[src/rtl/mac_tx_arbiter.sv]
// rtl/mac_tx_arbiter.sv - packet-granular round-robin merge of ARP and IP TX streams into the 64-bit MAC TX stream; optional counters under MAC_TX_ARB_STATS_EN
module mac_tx_arbiter #(
  parameter int P_STALL_TIMEOUT = 256,
  parameter int P_USER_W        = 80
) (
  input  logic                i_clk,
  input  logic                i_rst,
  input  logic [63:0]         s_axis_arp_data,
  input  logic [P_USER_W-1:0] s_axis_arp_user,
  input  logic [7:0]          s_axis_arp_keep,
  input  logic                s_axis_arp_last,
  input  logic                s_axis_arp_valid,
  output logic                s_axis_arp_ready,
  input  logic [63:0]         s_axis_ip_data,
  input  logic [P_USER_W-1:0] s_axis_ip_user,
  input  logic [7:0]          s_axis_ip_keep,
  input  logic                s_axis_ip_last,
  input  logic                s_axis_ip_valid,
  output logic                s_axis_ip_ready,
  output logic [63:0]         m_axis_mac_data,
  output logic [P_USER_W-1:0] m_axis_mac_user,
  output logic [7:0]          m_axis_mac_keep,
  output logic                m_axis_mac_last,
  output logic                m_axis_mac_valid,
  input  logic                m_axis_mac_ready,
  output logic                o_stall_abort
`ifdef MAC_TX_ARB_STATS_EN
  ,
  output logic [31:0]         o_arp_pkt_cnt,
  output logic [31:0]         o_ip_pkt_cnt,
  output logic [15:0]         o_abort_cnt
`endif
);

  typedef enum logic [1:0] {
    ST_IDLE    = 2'd0,
    ST_GNT_ARP = 2'd1,
    ST_GNT_IP  = 2'd2
  } state_t;

  // Counter value at which one more silent cycle means the source is declared dead
  localparam logic [15:0] LP_STALL_LAST = 16'(P_STALL_TIMEOUT - 1);

  state_t      state;
  logic        last_srv_ip;   // 1: IP was served last, so ARP wins the next tie
  logic [15:0] stall_cnt;
  logic        gnt_arp;
  logic        gnt_ip;
  logic        eop;
  logic        stall_expire;

  assign gnt_arp = (state == ST_GNT_ARP);
  assign gnt_ip  = (state == ST_GNT_IP);

  // Granted source passes straight through; IDLE drives every output low
  always_comb begin
    m_axis_mac_data  = '0;
    m_axis_mac_user  = '0;
    m_axis_mac_keep  = '0;
    m_axis_mac_last  = 1'b0;
    m_axis_mac_valid = 1'b0;
    s_axis_arp_ready = 1'b0;
    s_axis_ip_ready  = 1'b0;
    if (gnt_arp) begin
      m_axis_mac_data  = s_axis_arp_data;
      m_axis_mac_user  = s_axis_arp_user;
      m_axis_mac_keep  = s_axis_arp_keep;
      m_axis_mac_last  = s_axis_arp_last;
      m_axis_mac_valid = s_axis_arp_valid;
      s_axis_arp_ready = m_axis_mac_ready;
    end else if (gnt_ip) begin
      m_axis_mac_data  = s_axis_ip_data;
      m_axis_mac_user  = s_axis_ip_user;
      m_axis_mac_keep  = s_axis_ip_keep;
      m_axis_mac_last  = s_axis_ip_last;
      m_axis_mac_valid = s_axis_ip_valid;
      s_axis_ip_ready  = m_axis_mac_ready;
    end
  end

  // A last-beat transfer needs valid=1, so it always beats an expiry that needs valid=0
  assign eop          = m_axis_mac_valid & m_axis_mac_ready & m_axis_mac_last;
  assign stall_expire = (gnt_arp | gnt_ip) & ~m_axis_mac_valid & (stall_cnt == LP_STALL_LAST);

  // Grant FSM with stall watchdog; an aborted source counts as served for fairness
  always_ff @(posedge i_clk or negedge i_rst) begin
    if (!i_rst) begin
      state         <= ST_IDLE;
      last_srv_ip   <= 1'b1;
      stall_cnt     <= '0;
      o_stall_abort <= 1'b0;
    end else begin
      o_stall_abort <= 1'b0;
      case (state)
        ST_IDLE: begin
          stall_cnt <= '0;
          if (s_axis_arp_valid && (!s_axis_ip_valid || last_srv_ip)) begin
            state <= ST_GNT_ARP;
          end else if (s_axis_ip_valid) begin
            state <= ST_GNT_IP;
          end
        end
        ST_GNT_ARP, ST_GNT_IP: begin
          if (eop) begin
            state       <= ST_IDLE;
            last_srv_ip <= gnt_ip;
            stall_cnt   <= '0;
          end else if (stall_expire) begin
            state         <= ST_IDLE;
            last_srv_ip   <= gnt_ip;
            stall_cnt     <= '0;
            o_stall_abort <= 1'b1;
          end else if (m_axis_mac_valid) begin
            stall_cnt <= '0;
          end else begin
            stall_cnt <= stall_cnt + 16'd1;
          end
        end
        default: begin
          state     <= ST_IDLE;
          stall_cnt <= '0;
        end
      endcase
    end
  end

`ifdef MAC_TX_ARB_STATS_EN
  // Completed-packet and abort counters, wrapping at all-ones
  always_ff @(posedge i_clk or negedge i_rst) begin
    if (!i_rst) begin
      o_arp_pkt_cnt <= '0;
      o_ip_pkt_cnt  <= '0;
      o_abort_cnt   <= '0;
    end else begin
      if (eop && gnt_arp) o_arp_pkt_cnt <= o_arp_pkt_cnt + 32'd1;
      if (eop && gnt_ip)  o_ip_pkt_cnt  <= o_ip_pkt_cnt + 32'd1;
      if (stall_expire)   o_abort_cnt   <= o_abort_cnt + 16'd1;
    end
  end
`endif

endmodule

[config.mk]
export PLATFORM = ihp-sg13g2
export DESIGN_NAME = mac_tx_arbiter
export DESIGN_NICKNAME = d
export VERILOG_FILES = /design/src/rtl/mac_tx_arbiter.sv
export SDC_FILE = /design/constraint.sdc
export NUM_CORES = 1
export LEC_CHECK = 0
export ABC_AREA = 1
export BUFFER_PORTS_ARGS = -buffer_cell sg13g2_buf_2
export CAP_MARGIN = 30
export CORE_UTILIZATION = 34
export CTS_CLUSTER_DIAMETER = 100
export DETAILED_ROUTE_END_ITERATION = 12
export MAX_ROUTING_LAYER = Metal4
export PLACE_DENSITY = 0.94
export SETUP_SLACK_MARGIN = 0.5
export SKIP_LAST_GASP = 1
export SLEW_MARGIN = 20
export SYNTH_ARGS = -nofsm -noshare
export SYNTH_HDL_FRONTEND = slang
export SYNTH_SLANG_ARGS = --single-unit
[constraint.sdc]
create_clock -name i_clk -period 1.99 [get_ports i_clk]
set_clock_uncertainty 0.15 [all_clocks]
set_input_delay 0.2985 -clock i_clk [delete_from_list [all_inputs] [get_ports i_clk]]
set_output_delay 0.2985 -clock i_clk [all_outputs]
set_load 0.02 [all_outputs]
==> results.tsv, run 1 <==
metric	value	unit
start_util	35.4	%
setup_ws	0.417	ns
yosys_warnings	1	
dp.cells	1099	
crit_required	1.54	ns
drive_gt1_share	53.2	%
finalPower	5.86	mW
io_buffers	467	
taps	0	
powerDensity	485	nW/µm²
fillers	549	
dr.pass1.iters	5	
crit_arrival	1.12	ns
final_nets	1479	
area_growth	126	%
viasPerCell	5.48	
synthesis.area	5340	µm²
cp_max_fo	7	
root_buffer	buf_4	
grt_pass1_vias	5582	
dieWidth	160	µm
synth-main-ff-cell	dfrbpq_1	
synth.area.top_cells	o21ai_1 (27%), nand2_1 (22%), dfrbpq_1 (18%)	
cts_tree	built	
synth_seq_cells	20	
pre_cts_ws	0.354	ns
numCtsBuffers	5	
rsz0062_at_grt	yes	
hold_viol	0	
overflow	0	
synth_cells	608	
critPathCaptureType	primary output	
period_minus_slack	1.57	ns
wl_per_cell	30.3	µm
clk_pin_slew	0.04	ns
drv_fanout	0	
setup_viol	0	
final_area	12100	µm²
status	completed	
synthesis.nets	919	
drtIter0Drc	563	
dieHeight	160	µm
ff_latch_area	987	µm²
holdBufCountCts	0	
worst_pin_slew	0.295	ns
synthTopCellsByCount	inv_1 (175), nand2_1 (161), o21ai_1 (158)	
hp-class	reg2reg	
path_class	reg2out	
max_slew_margin	88.2	%
peakVddDrop	22.6	mV
utilization	80.1	%
place_hpwl	27500	µm
drc	0	
synth_cell_types	19	
clk_latency	0.19	ns
hold_ws	0.134	ns
antenna_found_initial	0	
multi_input_area	3340	µm²
syn_avg_cell_area	8.78	µm²
synthDominantCellAreaShare	26.9	%
grt_start_max_net_pins	9	
drt_wl_total	35400	µm
ios	468	
grt_pass1_wl	45600	µm
yosysTopAreaCell	o21ai_1	
std_cell_rows	32	
die_area	25700	µm²
clock.fmax	0.636	GHz
vias	6392	
cap_violations	0	
tns	0	ns
yosysMostFrequentCell	inv_1	
clock_sinks	20	
reg2reg_slack	0.45	ns
maxSlewViolCount	0	
gp_congestion	0.955	
p_leak	347	nW
coreArea	15100	µm²
ant_nets	0	
final_cells	1166	
ys_seq_area_share	18.4	%
period_share	79.0	%
placed_area	9770	µm²
clock_path_buffers	2	
grt_use_total	22.5	%
startpoint_type	register	
cts_htree_levels	2	
antenna_cells	0	
[critical path, stage by stage (launching register included)]
cell and delay, ns:
dfrbpq_2 0.22, nor2_2 0.09, buf_8 0.12, buf_16 0.08, buf_16 0.06, buf_2 0.09, nand2_2 0.06, o21ai_1 0.07
buf_2 0.15
[report_power, final]
group / switching (mW) / total, mW / internal [mW]
registers: 0.0266 / 0.639 / 0.612
logic: 2.57 / 5.04 / 2.47
clock network: 0.0906 / 0.183 / 0.0924
total: 2.68 / 5.86 / 3.18
[cells in the final DEF, fill, tap and decap left out]
master      n
nand3_1     6
nor3_2      6
nor2_2      4
dfrbpq_2    4
nor3_1     11
buf_16     26
a21oi_1     2
nand4_1     2
inv_1     169
buf_1      43
nor2b_2     2
nor2b_1     2
mux2_1      1
buf_8      33
nand2_2    46
inv_2       4
o21ai_1   158
inv_4       2
nand2_1   117
nor4_1      1
buf_4      10
nor2_1     17
dfrbpq_1   16
nand2b_2    1
buf_2     482
nand3b_1    1
[logic make-up after synthesis]
logic type,count (synthesis),synth area share (%)
and+or+nand+nor,216,31.3
muxes,1,0.340
AOI/OAI and AO/OA,160,27.2
DFF,20,18.4
buffers and inverters,211,22.8
[per-layer routing]
metal	global-route usage (%)	vias to the layer above	wire (µm)
Metal1	-	2955	-
Metal2	38.3	2982	15600
Metal3	26.7	455	16500
Metal4	1.15	0	3280
Metal5	-	-	0
[layout make-up]
type	instances	share of cell area, %
inverter	175	8.03
sequential	20	8.17
multi-input combinational	377	27.6
timing repair buffer	589	55.6
clock buffer	5	0.600
[path summary, 6_finish.rpt]
check / start / endpoint / depth (start not counted)
setup / recovery: state[1] / m_axis_mac_data[23] / 8
hold / removal: stall_cnt[0] / stall_cnt[0] / 1
setup reg to reg: stall_cnt[2] / stall_cnt[6] / 16
hold reg to reg: stall_cnt[0] / stall_cnt[0] / 1
max in group asynchronous: i_rst / state[0] / 2
min in group asynchronous: i_rst / stall_cnt[3] / 1
[registers in the layout, summed over array words and instances (netlist names)]
signal / cells
last_srv_ip: 1
state: 2
o_stall_abort: 1
stall_cnt: 16
[repair_timing]
action,CTS,global route
pin swaps,20,31
gates resized for setup,140,109
setup buffers,34,28
setup endpoints to repair,156,164
Power figures use the tool's default switching activity.
==> run 2: changes to the inputs <==
--- a/config.mk
+++ b/config.mk
@@ -5,14 +5,15 @@
 export SDC_FILE = /design/constraint.sdc
 export NUM_CORES = 1
 export LEC_CHECK = 0
-export ABC_AREA = 1
+export ABC_AREA = 0
 export BUFFER_PORTS_ARGS = -buffer_cell sg13g2_buf_2
 export CAP_MARGIN = 30
-export CORE_UTILIZATION = 34
+export CORE_AREA = 18 18 144 147
 export CTS_CLUSTER_DIAMETER = 100
 export DETAILED_ROUTE_END_ITERATION = 12
+export DIE_AREA = 0 0 162 165
 export MAX_ROUTING_LAYER = Metal4
-export PLACE_DENSITY = 0.94
+export PLACE_DENSITY = 0.91
 export SETUP_SLACK_MARGIN = 0.5
 export SKIP_LAST_GASP = 1
 export SLEW_MARGIN = 20
==> constraint.sdc (replaced) <==
create_clock -name i_clk -period 1.5 [get_ports i_clk]
set_clock_uncertainty 0.15 [all_clocks]
set_input_delay 0.225 -clock i_clk [delete_from_list [all_inputs] [get_ports i_clk]]
set_output_delay 0.225 -clock i_clk [all_outputs]
set_load 0.02 [all_outputs]
==> results.tsv, run 2 <==
metric	value	unit	change
status	complete, but fails checks		was completed
final_nets	1302		was 1,479
drv_fanout	0		unchanged
setup_viol	3		was 0
yosysTopAreaCell	a22oi_1		was o21ai_1
clk_pin_slew	0.04	ns	about the same
violations	negative setup slack		
period_share	104	%	
path_class	reg2out		unchanged
dp.cells	961		was 1,099
worstReg2RegStart	state[0]		was stall_cnt[2]
worst-path-buf-inv	5		unchanged
grt_start_max_net_pins	9		unchanged
taps	0		unchanged
overflow	0		unchanged
vias	6574		was 6,392
grt_pass1_vias	5662		was 5,582
synth.area.top_cells	a22oi_1 (34%), dfrbpq_1 (20%), inv_1 (18%)		was o21ai_1 (27%), nand2_1 (22%), dfrbpq_1 (18%)
syn_avg_cell_area	10.6	µm²	was 8.78 µm²
cp_cell_sequence	nor2b_2, buf_8, buf_16, buf_16, a22oi_1, inv_1, buf_8		was nor2_2, buf_8, buf_16, buf_16, buf_2, nand2_2, o21ai_1, buf_2
holdBufCountCts	0		unchanged
area_growth	187	%	was 126%
synth-main-ff-cell	dfrbpq_1		unchanged
yosys_warnings	1		unchanged
peakVddDrop	24.1	mV	was 22.6 mV
root_buffer	buf_4		unchanged
cp_max_fo	7		unchanged
numCtsBuffers	5		unchanged
synth_cell_types	26		was 19
drive_gt1_share	74.3	%	was 53.2%
maxSlewViolCount	0		unchanged
cts_htree_levels	2		unchanged
cts_tree	built		unchanged
fillers	383		was 549
wl_per_cell	44.1	µm	was 30.3 µm
hp-class	in2reg		was reg2reg
setup_ws	-0.0527	ns	was 0.417 ns
final_common_cell	buf_2		unchanged
clock_path_buffers	2		unchanged
crit_family	buffers and inverters		unchanged
place_hpwl	27800	µm	was 27,500 µm
reg_top3	stall_cnt: 16 flops, state: 2 flops		unchanged
synthesis.area	4840	µm²	was 5340 µm²
period_minus_slack	1.55	ns	
ff2ff_path_depth	10		was 16
antenna_cells	0		unchanged
timing.rr.end	state[0]		was stall_cnt[6]
worst_pin_slew	0.284	ns	was 0.295 ns
worstSetupPathDepth	7		was 8
std_cell_rows	33		was 32
synth_seq_cells	20		unchanged
p_leak	376	nW	was 347 nW
gp_congestion	0.857		was 0.955
antenna_found_initial	0		unchanged
startpoint_type	register		unchanged
viasPerCell	6.63		was 5.48
dieWidth	162	µm	was 160 µm
io_buffers	467		unchanged
reg2reg_slack	0.04	ns	was 0.45 ns
ys_seq_area_share	20.3	%	was 18.4%
start_util	30.9	%	was 35.4%
clock_sinks	20		unchanged
cpPeakStageDelay	0.20	ns	was 0.22 ns
hold_viol	0		unchanged
largest_reg_flops	16		unchanged
drc	0		unchanged
yosysMostFrequentCell	inv_1		unchanged
final_cells	992		was 1,166
startpoint	state[1]		unchanged
clk_latency	0.19	ns	about the same
synth_cells	459		was 608
ant_nets	0		unchanged
grt_use_total	26.8	%	was 22.5%
rsz0062_at_grt	yes		unchanged
synthDominantCellAreaShare	34.3	%	was 26.9%
crit_arrival	1.18	ns	was 1.12 ns
finalPower	12.2	mW	was 5.86 mW
ios	468		unchanged
die_area	26700	µm²	was 25,700 µm²
synthesis.nets	770		was 919
drt_wl_total	43800	µm	was 35,400 µm
crit_required	1.12	ns	was 1.54 ns
dr.pass1.iters	5		unchanged
synthTopCellsByCount	inv_1 (159), a22oi_1 (153), buf_2 (34)		was inv_1 (175), nand2_1 (161), o21ai_1 (158)
max_slew_margin	88.7	%	was 88.2%
top_register	stall_cnt		unchanged
ys_area	4840	µm²	
powerDensity	874	nW/µm²	was 485 nW/µm²
clock.fmax	0.644	GHz	
hold_ws	0.0774	ns	was 0.134 ns
coreArea	15700	µm²	was 15,100 µm²
cpMaxStageDelayCell	dfrbpq_2		unchanged
drtIter0Drc	898		was 563
critPathCaptureType	primary output		unchanged
cap_violations	0		unchanged
grt_pass1_wl	54600	µm	was 45,600 µm
dieHeight	165	µm	was 160 µm
final_cell_mix	buf_2 (335), buf_8 (177), a22oi_1 (153)		was buf_2 (482), inv_1 (169), o21ai_1 (158)
endpoint	m_axis_mac_user[0]		was m_axis_mac_data[23]
-- run 2: cell count changes after synthesis, moves of 7 or more --
cell / previous run / this run
o21ai_1: 158 / 2
nand2_1: 161 / 6
a22oi_1: 0 / 153
buf_1: 35 / 2
buf_2: 1 / 34
inv_1: 175 / 159
xnor2_1: 0 / 9
nor3_1: 14 / 7
-- run 2: logic make-up (layout without fill, tap and decap cells) --
family,after synthesis,count (layout),share of synthesized area (%)
buffers and inverters,203,736,27.9
AO/OA/AOI/OAI,158,158,35.5
AND/OR/NAND/NOR,64,64,12.2
flip-flops,20,20,20.3
XOR/XNOR,14,14,4.20
-- run 2: cell type report --
cell class	count	area, µm²	share of cell area, %
clock buffer	8	94.3	0.678
timing repair buffer	569	9070	65.3
multi-input combinational	236	2610	18.8
inverter	159	1130	8.15
sequential	20	991	7.12
-- run 2: tightest hold or removal path: cells and delay by family --
family          cells  cell delay (ns)
buf+inv             1             0.07
simple gates        1             0.04
compound gates      1             0.04
-- run 2: worst min-delay path by stage --
stage	startpoint	endpoint	cells after the start
2_1_floorplan	stall_cnt[15]	stall_cnt[15]	2
3_3_place_gp	stall_cnt[15]	stall_cnt[15]	2
3_5_place_dp	stall_cnt[0]	stall_cnt[0]	1
4_1_cts	s_axis_ip_valid	state[1]	3
5_1_grt	s_axis_ip_valid	state[1]	3
6_report	s_axis_ip_valid	state[1]	3
-- run 2: what timing repair did --
item                       in CTS  in global routing
gates cloned                    0                  0
resized for setup             314                 62
setup buffers                  13                 10
setup endpoints to repair     176                176
pin swaps                     128                 76
-- run 2: where the power goes --
part	internal, mW	switching (mW)	total, mW
registers	0.805	0.0413	0.847
logic	6.38	4.66	11.0
clock network	0.145	0.119	0.264
total	7.33	4.82	12.2
-- run 2: metrics by stage --
step	setup TNS [ns]	instance area (µm²)	setup WS [ns]	utilization, %
2_1_floorplan	0	5370	0.327	-
3_3_place_gp	0	9650	0.143	61.5
3_5_place_dp	0	9650	0.0824	61.5
4_1_cts	0	13000	0.0707	83.0
5_1_grt	-1.82	13900	-0.0993	88.6
6_report	-0.0586	13900	-0.0527	88.6
-- run 2: metal layers --
layer / vias up / wire (µm) / part of all wire (%) / global-route usage [%]
Metal2: 3185 / 18400 / 42 / 48.9
Metal4: 0 / 6870 / 16 / 2.99
Metal3: 764 / 18500 / 42 / 28.2
Metal5: - / 0 / 0 / -
Metal1: 2625 / - / - / -
==> run 3: changes to the inputs <==
--- a/config.mk
+++ b/config.mk
@@ -12,7 +12,6 @@
 export CTS_CLUSTER_DIAMETER = 100
 export DETAILED_ROUTE_END_ITERATION = 12
 export DIE_AREA = 0 0 162 165
-export MAX_ROUTING_LAYER = Metal4
 export PLACE_DENSITY = 0.91
 export SETUP_SLACK_MARGIN = 0.5
 export SKIP_LAST_GASP = 1
==> results.tsv, run 3 (same netlist as run 2, synthesis figures left out) <==
metric	value	unit	change
dieWidth	162	µm	unchanged
area_growth	187	%	about the same
p_switching	4.82	mW	about the same
cp_cell_sequence	nor2b_2, buf_8, buf_16, buf_2, a22oi_1, inv_2, buf_8		was nor2b_2, buf_8, buf_16, buf_16, a22oi_1, inv_1, buf_8
vias	6518		was 6,574
worstSetupPathDepth	7		unchanged
worst-path-buf-inv	5		unchanged
final_nets	1302		unchanged
p_leak	378	nW	was 376 nW
setup_ws	-0.0260	ns	was -0.0527 ns
drc	0		unchanged
holdBufCountCts	0		unchanged
gp_congestion	0.666		was 0.857
worst_pin_slew	0.283	ns	was 0.284 ns
powerDensity	874	nW/µm²	about the same
largest_reg_flops	16		unchanged
numCtsBuffers	5		unchanged
drt_wl_total	43900	µm	was 43,800 µm
start_util	30.9	%	unchanged
drtIter0Drc	782		was 898
taps	0		unchanged
status	complete, but fails checks		unchanged
antenna_found_initial	0		unchanged
crit_family	buffers and inverters		unchanged
peakVddDrop	18.9	mV	was 24.1 mV
grt_use_total	19.1	%	was 26.8%
io_buffers	467		unchanged
hold_viol	0		unchanged
ios	468		unchanged
clock.fmax	0.655	GHz	was 0.644 GHz
cpMaxStageDelayCell	dfrbpq_2		unchanged
dp.cells	961		unchanged
violations	negative setup slack		unchanged
maxSlewViolCount	0		unchanged
antenna_cells	0		unchanged
clk_latency	0.19	ns	about the same
rsz0062_at_grt	yes		unchanged
pwr-share-comb	90.9	%	about the same
critPathCaptureType	primary output		unchanged
reg_top3	stall_cnt: 16 flops, state: 2 flops		unchanged
grt_start_max_net_pins	9		unchanged
place_hpwl	27800	µm	unchanged
cts_tree	built		unchanged
std_cell_rows	33		unchanged
dieHeight	165	µm	unchanged
clock_path_buffers	2		unchanged
wl_per_cell	44.3	µm	was 44.1 µm
ant_nets	0		unchanged
setup_viol	5		was 3
crit_arrival	1.15	ns	was 1.18 ns
p_sw_share	39.7	%	about the same
cpMostUsedCell	buf_8		
max_slew_margin	88.7	%	about the same
pre_cts_ws	0.0824	ns	unchanged
top_register	stall_cnt		unchanged
grt_pass1_wl	53600	µm	was 54,600 µm
cpPeakStageDelay	0.21	ns	was 0.20 ns
cp_max_fo	8		was 7
overflow	0		unchanged
period_share	102	%	was 104%
viasPerCell	6.57		was 6.63
pwr-share-clk	2.1	%	was 2.2%
hp-class	in2reg		unchanged
clock_sinks	20		unchanged
dr.pass1.iters	5		unchanged
hold_ws	0.0803	ns	was 0.0774 ns
startpoint_type	register		unchanged
cap_violations	0		unchanged
drive_gt1_share	74.1	%	was 74.3%
clk_pin_slew	0.04	ns	about the same
seqPwrFrac	7.0	%	about the same
root_buffer	buf_4		unchanged
coreArea	15700	µm²	unchanged
final_cell_mix	buf_2 (331), buf_8 (178), a22oi_1 (153)		was buf_2 (335), buf_8 (177), a22oi_1 (153)
period_minus_slack	1.53	ns	was 1.55 ns
final_common_cell	buf_2		unchanged
crit_required	1.12	ns	about the same
cts_htree_levels	2		unchanged
ff2ff_path_depth	10		unchanged
die_area	26700	µm²	unchanged
grt_pass1_vias	5597		was 5,662
p_int	7.32	mW	was 7.33 mW
path_class	reg2out		unchanged
drv_fanout	0		unchanged
whs_path_depth	3		unchanged
final_cells	992		unchanged
-- run 3: cell count changes in the layout (fill, tap and decap cells not counted) --
cell    before  now
buf_1       18   20
buf_16      37   36
buf_2      335  331
buf_4       10   12
buf_8      177  178
-- run 3: power by group through the flow --
stage               logic (mW)  clock network (mW)  registers [mW]
floorplan                 3.40                   0           0.827
global placement          5.34                   0           0.850
detailed placement        5.43                   0           0.853
CTS                       9.35               0.266           0.843
global route              11.3               0.286           0.851
finish                    11.0               0.260           0.847
-- run 3: timing repair --
item / 4_1_cts / 5_1_grt
setup endpoints to repair: 176 / 176
hold endpoints to repair: 0 / 0
setup buffers: 13 / 10
resized for setup: 314 / 63
pin swaps: 128 / 78
-- run 3: layer usage --
layer,routed length (µm),global-route usage [%],up-vias
Metal1,-,-,2626
Metal2,18200,46.1,3108
Metal3,17900,27.2,740
Metal4,7280,5.71,44
Metal5,545,0.570,-
-- run 3: area by class of cell --
type	instances	area (µm²)
clock buffer	8	94.3
fill	384	1800
inverter	159	1130
multi-input combinational	236	2610
sequential	20	991
timing repair buffer	569	9060
-- run 3: worst min-delay path: stages --
cell and delay [ns]:
buf_2 0.07, nand3_1 0.04, o21ai_1 0.04
-- run 3: stage by stage --
stage | instance area, µm² | power (mW) | TNS [ns] | util, %
finish | 13900 | 12.1 | -0.0973 | 88.5
floorplan | 5370 | 4.22 | 0 | -
global route | 13900 | 12.4 | -2.54 | 88.5
global placement | 9650 | 6.19 | 0 | 61.5
CTS | 13000 | 10.5 | 0 | 83.0
detailed placement | 9650 | 6.28 | 0 | 61.5
-- run 3: final timing paths --
check | from | endpoint | slack [ns]
setup / recovery | state[0] | m_axis_mac_keep[2] | -0.03
hold / removal | s_axis_ip_valid | state[1] | 0.08
setup reg to reg | state[0] | state[0] | 0.06
hold reg to reg | stall_cnt[0] | stall_cnt[0] | 0.15
max in group asynchronous | i_rst | stall_cnt[15] | 0.77
min in group asynchronous | i_rst | stall_cnt[6] | 0.13
